$ cat src/rtl/slave_out_port_pkg.sv
// Shared definitions for the slave serial transmit port: FSM state encoding and default widths.
package slave_out_port_pkg;

   localparam int DefDataLen  = 8;
   localparam int DefBurstLen = 12;

   typedef enum logic [1:0] {
      StIdle  = 2'b00,
      StValid = 2'b01,
      StSend  = 2'b10
   } state_e;

endpackage

$ cat src/rtl/slave_out_port_piso.sv
// Parallel-in serial-out shifter: LSB-first, serial bit is the register LSB so the output is registered.
module SlaveOutPortPiso
   import slave_out_port_pkg::*;
#(
   parameter int DATA_LEN = DefDataLen,
   localparam int CntW    = $clog2(DATA_LEN)
) (
   input  logic                clk,
   input  logic                reset,
   input  logic                load_i,
   input  logic                shift_i,
   input  logic                clear_i,
   input  logic [DATA_LEN-1:0] data_i,
   output logic                serial_o,
   output logic [CntW-1:0]     bitCnt_o
);

   logic [DATA_LEN-1:0] shiftReg_q, shiftReg_d;
   logic [CntW-1:0]     bitCnt_q, bitCnt_d;

   // Clear wins so the line returns to 0 when a burst ends.
   always_comb begin
      shiftReg_d = shiftReg_q;
      bitCnt_d   = bitCnt_q;
      if (clear_i) begin
         shiftReg_d = '0;
         bitCnt_d   = '0;
      end else if (load_i) begin
         shiftReg_d = data_i;
         bitCnt_d   = '0;
      end else if (shift_i) begin
         shiftReg_d = shiftReg_q >> 1;
         bitCnt_d   = bitCnt_q + 1'b1;
      end
   end

   always_ff @(posedge clk or negedge reset) begin
      if (!reset) begin
         shiftReg_q <= '0;
         bitCnt_q   <= '0;
      end else begin
         shiftReg_q <= shiftReg_d;
         bitCnt_q   <= bitCnt_d;
      end
   end

   assign serial_o = shiftReg_q[0];
   assign bitCnt_o = bitCnt_q;

endmodule

$ cat src/rtl/slave_out_port.sv
// Serial transmit side of the slave port: valid/ready handshake per word, then DATA_LEN bits LSB first.
module slave_out_port
   import slave_out_port_pkg::*;
#(
   parameter int DATA_LEN  = DefDataLen,
   parameter int BURST_LEN = DefBurstLen
) (
   input  logic                 clk,
   input  logic                 reset,
   input  logic                 start,
   input  logic [BURST_LEN-1:0] burst_num,
   input  logic [DATA_LEN-1:0]  data_in,
   output logic                 word_taken,
   output logic                 busy,
   output logic                 tx_done,
   output logic                 tx_data,
   output logic                 slave_valid,
   input  logic                 master_ready
);

   localparam int              CntW    = $clog2(DATA_LEN);
   localparam logic [CntW-1:0] LastBit = CntW'(DATA_LEN - 1);

   state_e               state_q, state_d;
   logic [BURST_LEN-1:0] burstLat_q, burstLat_d;
   logic [BURST_LEN-1:0] wordCnt_q, wordCnt_d;
   logic                 slaveValid_q, slaveValid_d;
   logic                 busy_q, busy_d;
   logic                 wordTaken_q, wordTaken_d;
   logic                 txDone_q, txDone_d;
   logic                 pisoLoad, pisoShift, pisoClear;
   logic [CntW-1:0]      bitCnt;
   logic                 serialBit;

   SlaveOutPortPiso #(.DATA_LEN(DATA_LEN)) uPiso (
      .clk      (clk),
      .reset    (reset),
      .load_i   (pisoLoad),
      .shift_i  (pisoShift),
      .clear_i  (pisoClear),
      .data_i   (data_in),
      .serial_o (serialBit),
      .bitCnt_o (bitCnt)
   );

   // The handshake edge itself carries bit 0, so it already shifts bit 1 onto the line.
   always_comb begin
      state_d      = state_q;
      burstLat_d   = burstLat_q;
      wordCnt_d    = wordCnt_q;
      slaveValid_d = slaveValid_q;
      busy_d       = busy_q;
      wordTaken_d  = 1'b0;
      txDone_d     = 1'b0;
      pisoLoad     = 1'b0;
      pisoShift    = 1'b0;
      pisoClear    = 1'b0;
      case (state_q)
         StIdle: begin
            if (start) begin
               pisoLoad     = 1'b1;
               slaveValid_d = 1'b1;
               burstLat_d   = burst_num;
               wordCnt_d    = '0;
               busy_d       = 1'b1;
               state_d      = StValid;
            end
         end
         StValid: begin
            if (master_ready) begin
               pisoShift    = 1'b1;
               slaveValid_d = 1'b0;
               wordTaken_d  = 1'b1;
               state_d      = StSend;
            end
         end
         StSend: begin
            if (bitCnt != LastBit) begin
               pisoShift = 1'b1;
            end else if (wordCnt_q == burstLat_q) begin
               pisoClear    = 1'b1;
               slaveValid_d = 1'b0;
               busy_d       = 1'b0;
               txDone_d     = 1'b1;
               state_d      = StIdle;
            end else begin
               pisoLoad     = 1'b1;
               slaveValid_d = 1'b1;
               wordCnt_d    = wordCnt_q + 1'b1;
               state_d      = StValid;
            end
         end
         default: begin
            pisoClear    = 1'b1;
            slaveValid_d = 1'b0;
            busy_d       = 1'b0;
            wordCnt_d    = '0;
            burstLat_d   = '0;
            state_d      = StIdle;
         end
      endcase
   end

   always_ff @(posedge clk or negedge reset) begin
      if (!reset) begin
         state_q      <= StIdle;
         burstLat_q   <= '0;
         wordCnt_q    <= '0;
         slaveValid_q <= 1'b0;
         busy_q       <= 1'b0;
         wordTaken_q  <= 1'b0;
         txDone_q     <= 1'b0;
      end else begin
         state_q      <= state_d;
         burstLat_q   <= burstLat_d;
         wordCnt_q    <= wordCnt_d;
         slaveValid_q <= slaveValid_d;
         busy_q       <= busy_d;
         wordTaken_q  <= wordTaken_d;
         txDone_q     <= txDone_d;
      end
   end

   assign tx_data     = serialBit;
   assign slave_valid = slaveValid_q;
   assign busy        = busy_q;
   assign word_taken  = wordTaken_q;
   assign tx_done     = txDone_q;

endmodule

$ cat config.mk
export PLATFORM = asap7
export DESIGN_NAME = slave_out_port
export DESIGN_NICKNAME = d
export VERILOG_FILES = /design/src/rtl/slave_out_port_pkg.sv /design/src/rtl/slave_out_port_piso.sv /design/src/rtl/slave_out_port.sv
export SDC_FILE = /design/constraint.sdc
export NUM_CORES = 1
export LEC_CHECK = 0
export ABC_AREA = 1
export BUFFER_PORTS_ARGS = -buffer_cell BUFx2_ASAP7_75t_R
export CORE_MARGIN = 1.5
export CORE_UTILIZATION = 54
export CORNER = BC
export CTS_CLUSTER_DIAMETER = 8
export DETAILED_ROUTE_END_ITERATION = 10
export PLACE_DENSITY = 0.89
export SLEW_MARGIN = 20
export SYNTH_ARGS = -nofsm -noshare
export SYNTH_HDL_FRONTEND = slang
export SYNTH_SLANG_ARGS = --single-unit
export TNS_END_PERCENT = 1
$ cat constraint.sdc
# times in ps, capacitances in fF
create_clock -name clk -period 245 [get_ports clk]
set_clock_uncertainty 10 [all_clocks]
set_input_delay 49 -clock clk [delete_from_list [all_inputs] [get_ports clk]]
set_output_delay 49 -clock clk [all_outputs]
set_load 0.5 [all_outputs]
Word-level counts from Yosys, hierarchy flattened. Index checks and enable logic that the tools add are counted. W data, S select, Z words.

Register bits after elaboration: 41. Input port bits: 24. Output and inout port bits: 5. Logic and storage cells: 66.

Add/subtract/negate cells: 2. Equal/unequal tests: 9. Multiplexer cells: 36. Bitwise gates (word level): 2. Reduce and logical (&&, ||, !) cells: 8.

Operators with widths (count): $mux W12 (4); $pmux W12 S3 (1); $mux W8 (3); $pmux W12 S2 (1); $mux W1 (15); $add A12 B1 Y12 const B (1); $eq A12 B12 Y1 (1); $ne A2 B2 Y1 const B (5); $mux W3 (3); $reduce_and A4 Y1 (2); $mux W2 (3); $pmux W1 S2 (3); $pmux W1 S3 (2); $pmux W2 S3 (1); $reduce_or A2 Y1 (2); $add A3 B1 Y3 const B (1); $ne A3 B3 Y1 const B (1); $reduce_and A3 Y1 (1); $reduce_bool A3 Y1 (1); $eq A2 B1 Y1 const B (1); $eq A2 B2 Y1 const B (1); $logic_not A2 Y1 (1); $not A1 Y1 (2); $reduce_and A2 Y1 (1).

Longest topological paths before layout. Gate-level depths: netlist of the first run.

Word-level depth: 6. Depth in mapped cells: 12. Depth with buffers taken out: 10.

By module. A second synthesis of the first run with hierarchy kept.

Cells, all modules: 274. Area, all modules: 38.841 um^2.

By module, submodules not included: slave_out_port (instances 1, cells an instance 205, area each 28.796 um^2, seq. area each 10.993 um^2); SlaveOutPortPiso (instances 1, cells an instance 69, area each 10.046 um^2, seq. area each 4.170 um^2).

Worst setup path before layout of the first run. No wires, ideal clock.

Path kind: reg-to-reg. From: register wordCnt_q[1]. To: register wordCnt_q[10]. Library setup time: 14.8 ps. Data arrival time: 210.8 ps. Setup slack: 9.4 ps. Cell stages (with the launch flop): 10. Clock period less this slack: 235.6 ps. Cell sequence: DFFASRHQNx1 -> NOR2x2 -> NAND3x1 -> NOR2x2 -> NAND3x1 -> NOR2x1 -> XOR2x2 -> NOR2x1 -> NAND2x1 -> NAND2x2.

Cells in the longest elaborated chain, start to end: 4. Elaborated cells between the ends (all ways): 7. Those cells by class: 1 x add/sub; 2 x eq/ne; 3 x mux; 1 x reduce/logical.

Ends and longest elaborated chain: from (decl) (line slave_out_port.sv:26) `logic [BURST_LEN-1:0] wordCnt_q, wordCnt_d;`; from (signal assigned) (line slave_out_port.sv:116) `wordCnt_q <= wordCnt_d;`; $add A12 B1 Y12 (line slave_out_port.sv:89) `wordCnt_d = wordCnt_q + 1'b1;`; $mux W12 (line slave_out_port.sv:80) `end else if (wordCnt_q == burstLat_q) begin`; $mux W12 (line slave_out_port.sv:78) `if (bitCnt != LastBit) begin`; $pmux W12 S3 (line slave_out_port.sv:58) `case (state_q)`.

Parallel ways exist; a longest one is shown, timed or not. The select of a mux whose other input is x is not followed. A chain may end at the register's enable or synchronous reset.

Worst setup path in the final report of the first run.
From: register wordCnt_q[10]. To: register wordCnt_q[1].

Cells in the longest elaborated chain, start to end: 3.

Ends and longest elaborated chain (line): $eq A12 B12 Y1 (slave_out_port.sv:80); $ne A2 B2 Y1 (no source line); $reduce_and A4 Y1 (no source line).

Every way passes these cells.

==> results of run 1 <==
[through the flow]
| step | total power [mW] | TNS [ps] | hold slack, ps | util, % | worst slack, ps |
|---|---|---|---|---|---|
| 2_1_floorplan | 0.988 | 0 | 22.1 | - | 9.41 |
| 3_3_place_gp | 1.06 | 0 | 28.2 | 63.6 | 8.54 |
| 3_5_place_dp | 1.07 | 0 | 28.9 | 63.6 | 7.23 |
| 4_1_cts | 1.21 | 0 | 6.01 | 64.6 | 2.01 |
| 5_1_grt | 1.27 | -46.7 | 3.29 | 65.2 | -5.88 |
| 6_report | 1.22 | 0 | 6.10 | 65.2 | 1.27 |
[final cells by class]
type | instances | area [um2]
clock buffer | 6 | 0.598
clock inverter | 2 | 0.160
fill | 405 | 26.5
timing repair buffer | 50 | 4.29
inverter | 47 | 2.13
tie | 40 | 1.75
tap | 64 | 1.87
sequential | 40 | 15.2
multi-input combinational | 203 | 23.6
[cell usage in the layout (no fill, tap or decap), types with 2 or more instances in the layout]
master       Yosys  routed
INVx3            1       2
NAND3x1         11      11
NAND2x2         21      21
INVx4            1       2
AND3x1           5       5
AO22x1          12      12
INVx1           45      45
NOR2x2           4       4
NAND2x1         64      64
BUFx3            2      17
XOR2x2          14      14
AO21x1           2       2
DFFASRHQNx1     40      40
BUFx6f           6       3
AND2x2           7       7
OAI21x1          8       8
NOR2x1          25      25
NOR3x1           2       2
XNOR2x2          5       5
XOR2x1           3       3
OA21x2           7       7
TIEHIx1          1      40
BUFx2            2      33
AOI21x1          7       7
XNOR2x1          4       4
[registers in the layout, indices dropped and copies added, names as in the netlist]
register / cells
burstLat_q: 12
busy: 1
slave_valid: 1
state_q: 1
tx_done: 1
uPiso.bitCnt_o: 3
uPiso.shiftReg_q: 8
wordCnt_q: 12
word_taken: 1
[how the worst max path moves through the flow]
| stage | endpoint |
|---|---|
| final | wordCnt_q[1]$_DFFE_PN0P_ |
| after detailed placement | wordCnt_q[10]$_DFFE_PN0P_ |
| after floorplan | wordCnt_q[10]$_DFFE_PN0P_ |
| after global placement | wordCnt_q[10]$_DFFE_PN0P_ |
| after global routing | wordCnt_q[0]$_DFFE_PN0P_ |
| after CTS | wordCnt_q[10]$_DFFE_PN0P_ |
[power breakdown]
group	internal, mW	switching (mW)	leakage [nW]
Clock	0.0604	0.0888	0.560
Combinational	0.300	0.418	21.9
Sequential	0.292	0.0652	4.27
[per-layer routing]
layer | vias up | wire length (um) | global-route usage, %
M2 | 1372 | 263 | 14.3
M3 | 96 | 350 | 12.9
M6 | 0 | 0 | 0
M1 | 1032 | - | -
M4 | 17 | 52 | 1.88
M7 | - | 0 | 0
M5 | 0 | 19 | 2.06
[worst register-to-register path: cells and delay by family (launching register included)]
family                 cells  stage delay [ps]
AND/OR/NAND/NOR            5               63
flip-flops                 1               51
buffers and inverters      2               36
XOR/XNOR                   1               32
AO/OA/AOI/OAI              2               38
[cells by family (layout without fill, tap and decap cells)]
logic type                count (synthesis)  in the layout  share of synthesized area [%]
other                                     1             40                          0.103
and+or+nand+nor                         141            141                           35.7
DFF                                      40             40                           35.7
xor gates and xnor gates                 26             26                           10.1
buffers and inverters                    58            105                           8.45
AOI/OAI and AO/OA                        36             36                           9.93
[what timing repair did]
item,4_1_cts,5_1_grt
setup endpoints to repair,0,19
setup buffers,0,3
gates resized for setup,0,4
==> results.sh, run 1 <==
export IMPL_hold_path_cell_count=2
export IMPL_synth_ff_type="DFFASRHQNx1"
export IMPL_tritoncts_clock_tree="done"
export IMPL_total_global_route_track_usage_pct=6.41
export IMPL_finalCritPeriodShare_pct=99.5
export IMPL_synth_ff_latch_count=40
export IMPL_instances_no_fill=452
export IMPL_synth_async_sr_flop_share_pct=100
export IMPL_count_of_max_cap_constraint_violations=0
export IMPL_period_minus_slack_ps=244
export IMPL_yosys_warnings=1
export IMPL_min_to="burstLat_q[0]$_DFFE_PN0P_"
export IMPL_synthCells=302
export IMPL_post_route_drc_count=0
export IMPL_tightestPinTransition_ps=135
export IMPL_report_final_setup_viol=0
export IMPL_floorplan_die_area_um2=141
export IMPL_cts_htree_levels=2
export IMPL_finish_net_count=411
export IMPL_netlist_top_cells_area="DFFASRHQNx1 36%, NAND2x1 13%, NAND2x2 7.2%, XOR2x2 5.3%, NOR2x1 5.2%"
export IMPL_fmax_mhz=4100
export IMPL_number_of_placed_instances_taps_included=440
export IMPL_rsz_0062_raised_after_global_routing="yes"
export IMPL_path_buf_inv=2
export IMPL_initial_utilization_pct=55.8
export IMPL_die_boundary_height_um=11.9
export IMPL_timing_reg2reg_setup_slack_ps=1
export IMPL_floorplan_core_area_um2=76.0
export IMPL_critical_path_slowest_cell="DFFASRHQNx1"
export IMPL_finalHoldViolCount=0
export IMPL_post_route_cells_drive_above_1_share_pct=30.9
export IMPL_leftover_overflow_at_the_end_of_global_routing=0
export IMPL_seq_area_frac_synth_pct=35.7
export IMPL_placed_area_um2=48.3
export IMPL_clock_tree_root_cell="BUFx2"
export IMPL_worstPathMaxFanout=6
export IMPL_post_dp_hpwl_um=529
export IMPL_drtIter0Drc=17
export IMPL_finalMaxSlewViolations=0
export IMPL_place_port_buffers=28
export IMPL_average_cell_area_after_synthesis_um2=0.140
export IMPL_cts_path_max_buffers=2
export IMPL_min_from="burst_num[0]"
export IMPL_timing_critical_path_to_type="flip-flop"
export IMPL_crit_chain="XOR2x2, INVx1, NAND2x2, NOR2x2, NAND3x2, OAI21x1, OAI21x1, BUFx4f, NAND2x1, NAND2x1"
export IMPL_power_static_leakage_nw=26.7
export IMPL_worstHoldPathType="input port to flip-flop"
export IMPL_layout_area_overhead_vs_synth_pct=16.9
export IMPL_grt_start_max_net_pins=41
export IMPL_worst_ep_required_time_ps=262
export IMPL_worst_setup_hold_path_clk_slew_ps=32
export IMPL_gp_congestion=0.543
export IMPL_worst_path_largest_cell_delay_ps=51
export IMPL_setup_worst_path_class="flip-flop to flip-flop"
export IMPL_worst_slew_margin_pct=57.9
export IMPL_ys_top_cells_by_count="64 x NAND2x1, 45 x INVx1, 40 x DFFASRHQNx1"
export IMPL_wl_um=685
export IMPL_n_antenna_cell=0
export IMPL_cts_buffers_inserted=5
export IMPL_insertion_delay_ps=42
export IMPL_synth_most_common_cell="NAND2x1"
export IMPL_ff2ff_path_depth=10
export IMPL_post_synth_cell_types=28
export IMPL_critical_path_reg2reg_startpoint="wordCnt_q[10]$_DFFE_PN0P_"
export IMPL_cts_sinks=40
export IMPL_crit_family="simple AND/OR/NAND/NOR gates"
export IMPL_viasPerCell=5.57
export IMPL_row_count=32
export IMPL_dieWidth_um=11.9
export IMPL_drt_pass1_iter_count=3
export IMPL_final_cell_area_um2=49.6
export IMPL_power_density_mw_per_mm2=24700
export IMPL_via_count_of_the_first_global_routing_pass=2515
export IMPL_cts_hold_repair_buffers=0
export IMPL_route_detailed_wl_per_inst_um=1.52
export IMPL_yosys_area_top_type_share_pct=35.7
export IMPL_startpoint_type="flip-flop"
export IMPL_irDropWorstVdd_mv=7.50
export IMPL_worst_ep_arrival_time_ps=261
export IMPL_ant_nets=0
export IMPL_synth_largest_area_cell="DFFASRHQNx1"
export IMPL_timing_critical_path_from="wordCnt_q[10]$_DFFE_PN0P_"
export IMPL_synth_area_um2=42.4
export IMPL_r2r_end="wordCnt_q[1]$_DFFE_PN0P_"
export IMPL_pin_count=29
export IMPL_status="finished clean"
export IMPL_grt_pass1_wl_um=1160
export IMPL_critical_path_depth=10
export IMPL_dr_total_vias=2517
Power figures use the tool's default switching activity.
==> run 2: changes to the inputs <==
--- a/config.mk
+++ b/config.mk
@@ -6,7 +6,7 @@
 export NUM_CORES = 1
 export LEC_CHECK = 0
 export ABC_AREA = 1
-export BUFFER_PORTS_ARGS = -buffer_cell BUFx2_ASAP7_75t_R
+export BUFFER_PORTS_ARGS = -buffer_cell BUFx3_ASAP7_75t_R
 export CORE_MARGIN = 1.5
 export CORE_UTILIZATION = 54
 export CORNER = BC
==> run 2 against run 1 <==
Effect of this change:
- combinational power up 3.1%
- die area did not move
- critical path depth unchanged
- routed wire length increased by 2.2%
- sequential share of layout area decreased by 0.38 points
- first-iteration DRC count increased by 88%
- critical endpoint unchanged
==> results.sh, run 2 (synthesis gave the netlist of run 1 again) <==
export IMPL_leftover_overflow_at_the_end_of_global_routing=0
export IMPL_rsz_0062_raised_after_global_routing="yes"
export IMPL_critical_path_reg2reg_startpoint="wordCnt_q[3]$_DFFE_PN0P_"
export IMPL_final_fill_count=370
export IMPL_finalCritPeriodShare_pct=98.1
export IMPL_finalHoldViolCount=0
export IMPL_timing_critical_path_mode_cell="NAND2x1"
export IMPL_insertion_delay_ps=40
export IMPL_clock_tree_root_cell="BUFx2"
export IMPL_floorplan_die_area_um2=141
export IMPL_floorplan_core_area_um2=76.0
export IMPL_n_antenna_cell=0
export IMPL_place_port_buffers=28
export IMPL_gp_congestion=0.516
export IMPL_cts_htree_levels=2
export IMPL_fmax_mhz=4160
export IMPL_startpoint_type="flip-flop"
export IMPL_pin_count=29
export IMPL_number_of_placed_instances_taps_included=442
export IMPL_worst_ep_required_time_ps=261
export IMPL_cts_path_max_buffers=2
export IMPL_biggestRegsByFlops="burstLat_q x12, wordCnt_q x12, uPiso.shiftReg_q x8"
export IMPL_finish_net_count=413
export IMPL_fin_tns_setup_ps=0
export IMPL_final_cell_area_um2=50.2
export IMPL_worst_slew_margin_pct=71.6
export IMPL_dp_slack_ps=5.62
export IMPL_row_count=32
export IMPL_layout_area_overhead_vs_synth_pct=18.3
export IMPL_critical_path_slowest_cell="DFFASRHQNx1"
export IMPL_viasPerCell=5.80
export IMPL_placed_area_um2=48.9
export IMPL_instances_no_fill=454
export IMPL_post_route_drc_count=0
export IMPL_timing_critical_path_to_type="flip-flop"
export IMPL_worstHoldPathType="input port to async pin"
export IMPL_status="finished clean"
export IMPL_tritoncts_clock_tree="done"
export IMPL_grt_start_max_net_pins=41
export IMPL_dieWidth_um=11.9
export IMPL_worstPathMaxFanout=12
export IMPL_die_boundary_height_um=11.9
export IMPL_crit_chain="BUFx3, XNOR2x1, NAND2x1, NOR3x2, NAND3x2, OAI21x1, OAI21x1, BUFx10, NAND2x1, NAND2x1"
export IMPL_drt_pass1_iter_count=2
export IMPL_via_count_of_the_first_global_routing_pass=2606
export IMPL_wl_um=700
export IMPL_finalMaxSlewViolations=0
export IMPL_cts_hold_repair_buffers=0
export IMPL_timing_critical_path_from="wordCnt_q[3]$_DFFE_PN0P_"
export IMPL_worst_setup_hold_path_clk_slew_ps=28
export IMPL_cts_sinks=40
export IMPL_tightestPinTransition_ps=90.9
export IMPL_power_density_mw_per_mm2=24600
export IMPL_drtIter0Drc=32
export IMPL_report_final_setup_viol=0
export IMPL_path_buf_inv=2
export IMPL_setup_worst_path_class="flip-flop to flip-flop"
export IMPL_post_route_cells_drive_above_1_share_pct=31.5
export IMPL_total_global_route_track_usage_pct=6.38
export IMPL_count_of_max_cap_constraint_violations=0
export IMPL_irDropWorstVdd_mv=7.26
export IMPL_post_dp_hpwl_um=546
export IMPL_crit_family="simple AND/OR/NAND/NOR gates"
export IMPL_grt_pass1_wl_um=1160
export IMPL_mostFrequentLayoutCell="NAND2x1"
export IMPL_power_static_leakage_nw=27.4
export IMPL_initial_utilization_pct=55.8
export IMPL_timing_reg2reg_setup_slack_ps=5
export IMPL_cts_buffers_inserted=5
export IMPL_layout_cells_most_common_list="64 x NAND2x1, 48 x BUFx3, 45 x INVx1, 40 x DFFASRHQNx1, 40 x TIEHIx1"
export IMPL_route_detailed_wl_per_inst_um=1.54
export IMPL_worst_path_largest_cell_delay_ps=52
export IMPL_final_critical_path_setup_slack_ps=4.68
export IMPL_period_minus_slack_ps=240
export IMPL_dr_total_vias=2632
export IMPL_worst_ep_arrival_time_ps=257
export IMPL_ant_nets=0
==> run 2: report_power, final <==
part	switching, mW	total [mW]	internal, mW
Clock	0.0825	0.136	0.0539
Combinational	0.422	0.740	0.318
Sequential	0.0671	0.359	0.292
Total	0.572	1.24	0.663
==> run 2: cell type report <==
class / count / area, um2 / share of cell area, %
timing repair buffer: 52 / 4.84 / 9.64
clock inverter: 1 / 0.0875 / 0.174
tie: 40 / 1.75 / 3.48
inverter: 47 / 2.13 / 4.24
tap: 64 / 1.87 / 3.72
clock buffer: 7 / 0.612 / 1.22
sequential: 40 / 15.2 / 30.2
multi-input combinational: 203 / 23.8 / 47.3
==> run 2: timing repair <==
item,in CTS,in global routing
hold endpoints to repair,0,0
setup buffers,0,4
setup endpoints to repair,0,20
gates resized for setup,0,2
==> run 2: stage by stage <==
| stage | utilization, % | hold WS [ps] | power (mW) |
|---|---|---|---|
| floorplan | - | 22.1 | 0.988 |
| global placement | 64.3 | 28.0 | 1.07 |
| CTS | 65.2 | 7.27 | 1.22 |
| detailed placement | 64.3 | 29.1 | 1.08 |
| finish | 66.0 | 7.35 | 1.24 |
| global route | 66.0 | 5.66 | 1.28 |
==> run 2: metal layers <==
layer / vias up / global-route usage, % / wire length (um)
M1: 1035 / - / -
M2: 1438 / 13.3 / 245
M3: 143 / 13.8 / 365
M4: 16 / 1.85 / 67
M5: 0 / 1.91 / 22
M6: 0 / 0 / 0
M7: - / 0 / 0
==> run 2: final timing paths <==
kind | depth (start not counted) | endpoint
worst min-delay path | 1 | uPiso.shiftReg_q[5]$_DFFE_PN0P_
worst max-delay path | 10 | wordCnt_q[1]$_DFFE_PN0P_
worst min register to register | 1 | uPiso.shiftReg_q[7]$_DFFE_PN0P_
max in group asynchronous | 1 | wordCnt_q[11]$_DFFE_PN0P_
worst max register to register | 10 | wordCnt_q[1]$_DFFE_PN0P_
min in group clk | 2 | burstLat_q[8]$_DFFE_PN0P_
==> run 3: changes to the inputs <==
--- a/config.mk
+++ b/config.mk
@@ -13,6 +13,8 @@
 export CTS_CLUSTER_DIAMETER = 8
 export DETAILED_ROUTE_END_ITERATION = 10
 export PLACE_DENSITY = 0.89
+export RECOVER_POWER = 50
+export SKIP_CTS_REPAIR_TIMING = 1
 export SLEW_MARGIN = 20
 export SYNTH_ARGS = -nofsm -noshare
 export SYNTH_HDL_FRONTEND = slang
==> run 3 against run 2 <==
Effect of this change:
- critical path depth stayed put
- die area stayed put
- count of clock-buffer cells in the layout stayed put
- via count stayed put
- cell count stayed put
- worst hold slack better by 0.45 ps
- register-to-register slack hardly changed
- sequential share of layout area hardly changed
- worst setup slack stayed put
- critical endpoint unchanged
==> results.sh, run 3 (synthesis gave the netlist of run 1 again) <==
export IMPL_period_minus_slack_ps=240
export IMPL_finish_net_count=413
export IMPL_leftover_overflow_at_the_end_of_global_routing=0
export IMPL_place_port_buffers=28
export IMPL_finalMaxSlewViolations=0
export IMPL_power_static_leakage_nw=27.4
export IMPL_via_count_of_the_first_global_routing_pass=2606
export IMPL_count_of_max_cap_constraint_violations=0
export IMPL_floorplan_core_area_um2=76.0
export IMPL_startpoint_type="flip-flop"
export IMPL_grt_start_max_net_pins=41
export IMPL_die_boundary_height_um=11.9
export IMPL_viasPerCell=5.80
export IMPL_post_route_drc_count=0
export IMPL_drt_pass1_iter_count=2
export IMPL_status="finished clean"
export IMPL_setup_worst_path_class="flip-flop to flip-flop"
export IMPL_pin_count=29
export IMPL_floorplan_die_area_um2=141
export IMPL_grt_m2_usage_pct=13.3
export IMPL_gr_usage_m3_pct=13.8
export IMPL_tritoncts_clock_tree="done"
export IMPL_clock_tree_root_cell="BUFx2"
export IMPL_cts_sinks=40
export IMPL_post_dp_hpwl_um=546
export IMPL_worst_slew_margin_pct=59.6
export IMPL_route_detailed_wl_per_inst_um=1.54
export IMPL_wl_um=700
export IMPL_grt_busiest_layer="M3"
export IMPL_final_cell_area_um2=50.2
export IMPL_report_final_setup_viol=0
export IMPL_dieWidth_um=11.9
export IMPL_worstHoldPathType="input port to flip-flop"
export IMPL_ant_nets=0
export IMPL_initial_utilization_pct=55.8
export IMPL_cts_buffers_inserted=5
export IMPL_grt_use_m4_pct=1.85
export IMPL_power_density_mw_per_mm2=24600
export IMPL_grt_pass1_wl_um=1160
export IMPL_row_count=32
export IMPL_gp_congestion=0.516
export IMPL_worst_ep_arrival_time_ps=257
export IMPL_biggestRegsByFlops="burstLat_q x12, wordCnt_q x12, uPiso.shiftReg_q x8"
export IMPL_worst_setup_hold_path_clk_slew_ps=28
export IMPL_tightestPinTransition_ps=129
export IMPL_dr_total_vias=2632
export IMPL_layout_area_overhead_vs_synth_pct=18.3
export IMPL_post_route_cells_drive_above_1_share_pct=31.5
export IMPL_layout_cells_most_common_list="64 x NAND2x1, 47 x BUFx3, 45 x INVx1, 40 x DFFASRHQNx1, 40 x TIEHIx1"
export IMPL_placed_area_um2=48.9
export IMPL_total_global_route_track_usage_pct=6.38
export IMPL_drtIter0Drc=32
export IMPL_timing_critical_path_to_type="flip-flop"
export IMPL_cts_htree_levels=2
export IMPL_fmax_mhz=4160
export IMPL_final_fill_count=370
export IMPL_worst_ep_required_time_ps=261
export IMPL_finalHoldViolCount=0
export IMPL_dp_slack_ps=5.62
export IMPL_irDropWorstVdd_mv=7.26
export IMPL_mostFrequentLayoutCell="NAND2x1"
export IMPL_finalCritPeriodShare_pct=98.1
export IMPL_n_antenna_cell=0
export IMPL_final_critical_path_setup_slack_ps=4.68
export IMPL_cts_path_max_buffers=2
export IMPL_rsz_0062_raised_after_global_routing="yes"
export IMPL_insertion_delay_ps=40
export IMPL_worstPathMaxFanout=12
run 3: cell types whose count changed in the layout (fill, tap and decap cells not counted):
cell	previous run	this run
BUFx3	48	47
BUFx2	6	7
run 3: worst paths after layout:
kind                                            startpoint                              end  slack [ps]  cells past startpoint
max                               wordCnt_q[3]$_DFFE_PN0P_         wordCnt_q[1]$_DFFE_PN0P_           5                     10
min                                           burst_num[8]        burstLat_q[8]$_DFFE_PN0P_           8                      2
max reg2reg                       wordCnt_q[3]$_DFFE_PN0P_         wordCnt_q[1]$_DFFE_PN0P_           5                     10
min reg2reg                uPiso.shiftReg_q[7]$_DFFE_PN0P_  uPiso.shiftReg_q[7]$_DFFE_PN0P_          30                      1
max in group asynchronous                            reset        wordCnt_q[11]$_DFFE_PN0P_         178                      1
min in group asynchronous                            reset  uPiso.shiftReg_q[5]$_DFFE_PN0P_          20                      1
run 3: through the flow:
stage	TNS [ps]	power, mW	utilization, %	hold slack, ps	instances
6_report	0	1.24	66.0	7.80	454
5_1_grt	-20.1	1.28	66.0	5.66	454
4_1_cts	0	1.22	65.2	7.27	450
3_5_place_dp	0	1.08	64.3	29.1	442
3_3_place_gp	0	1.07	64.3	28.0	442
2_1_floorplan	0	0.988	-	22.1	341
run 3: final cells by class:
cell class	count	area [um2]	share of cell area, %
Timing Repair Buffer	52	4.83	9.61
Inverter	47	2.13	4.24
Sequential cell	40	15.2	30.2
Tap cell	64	1.87	3.72
Tie cell	40	1.75	3.49
Clock inverter	1	0.0875	0.174
Clock buffer	7	0.612	1.22
Multi-Input combinational cell	203	23.8	47.3
run 3: critical path: stages, from the launching register on:
cell and delay [ps]:
DFFASRHQNx1 52, BUFx3 19, XNOR2x1 15, NAND2x1 15, NOR3x2 18, NAND3x2 19, OAI21x1 18, OAI21x1 14
BUFx10 25, NAND2x1 10, NAND2x1 10
run 3: per-layer routing:
layer	vias up	wire, um
M4	16	67
M2	1438	245
M6	0	0
M1	1035	-
M5	0	22
M7	-	0
M3	143	365
run 3: power breakdown:
group          internal [mW]  total, mW  switching [mW]
Sequential             0.292      0.359          0.0671
Clock                 0.0539      0.136          0.0825
Combinational          0.317      0.740           0.422
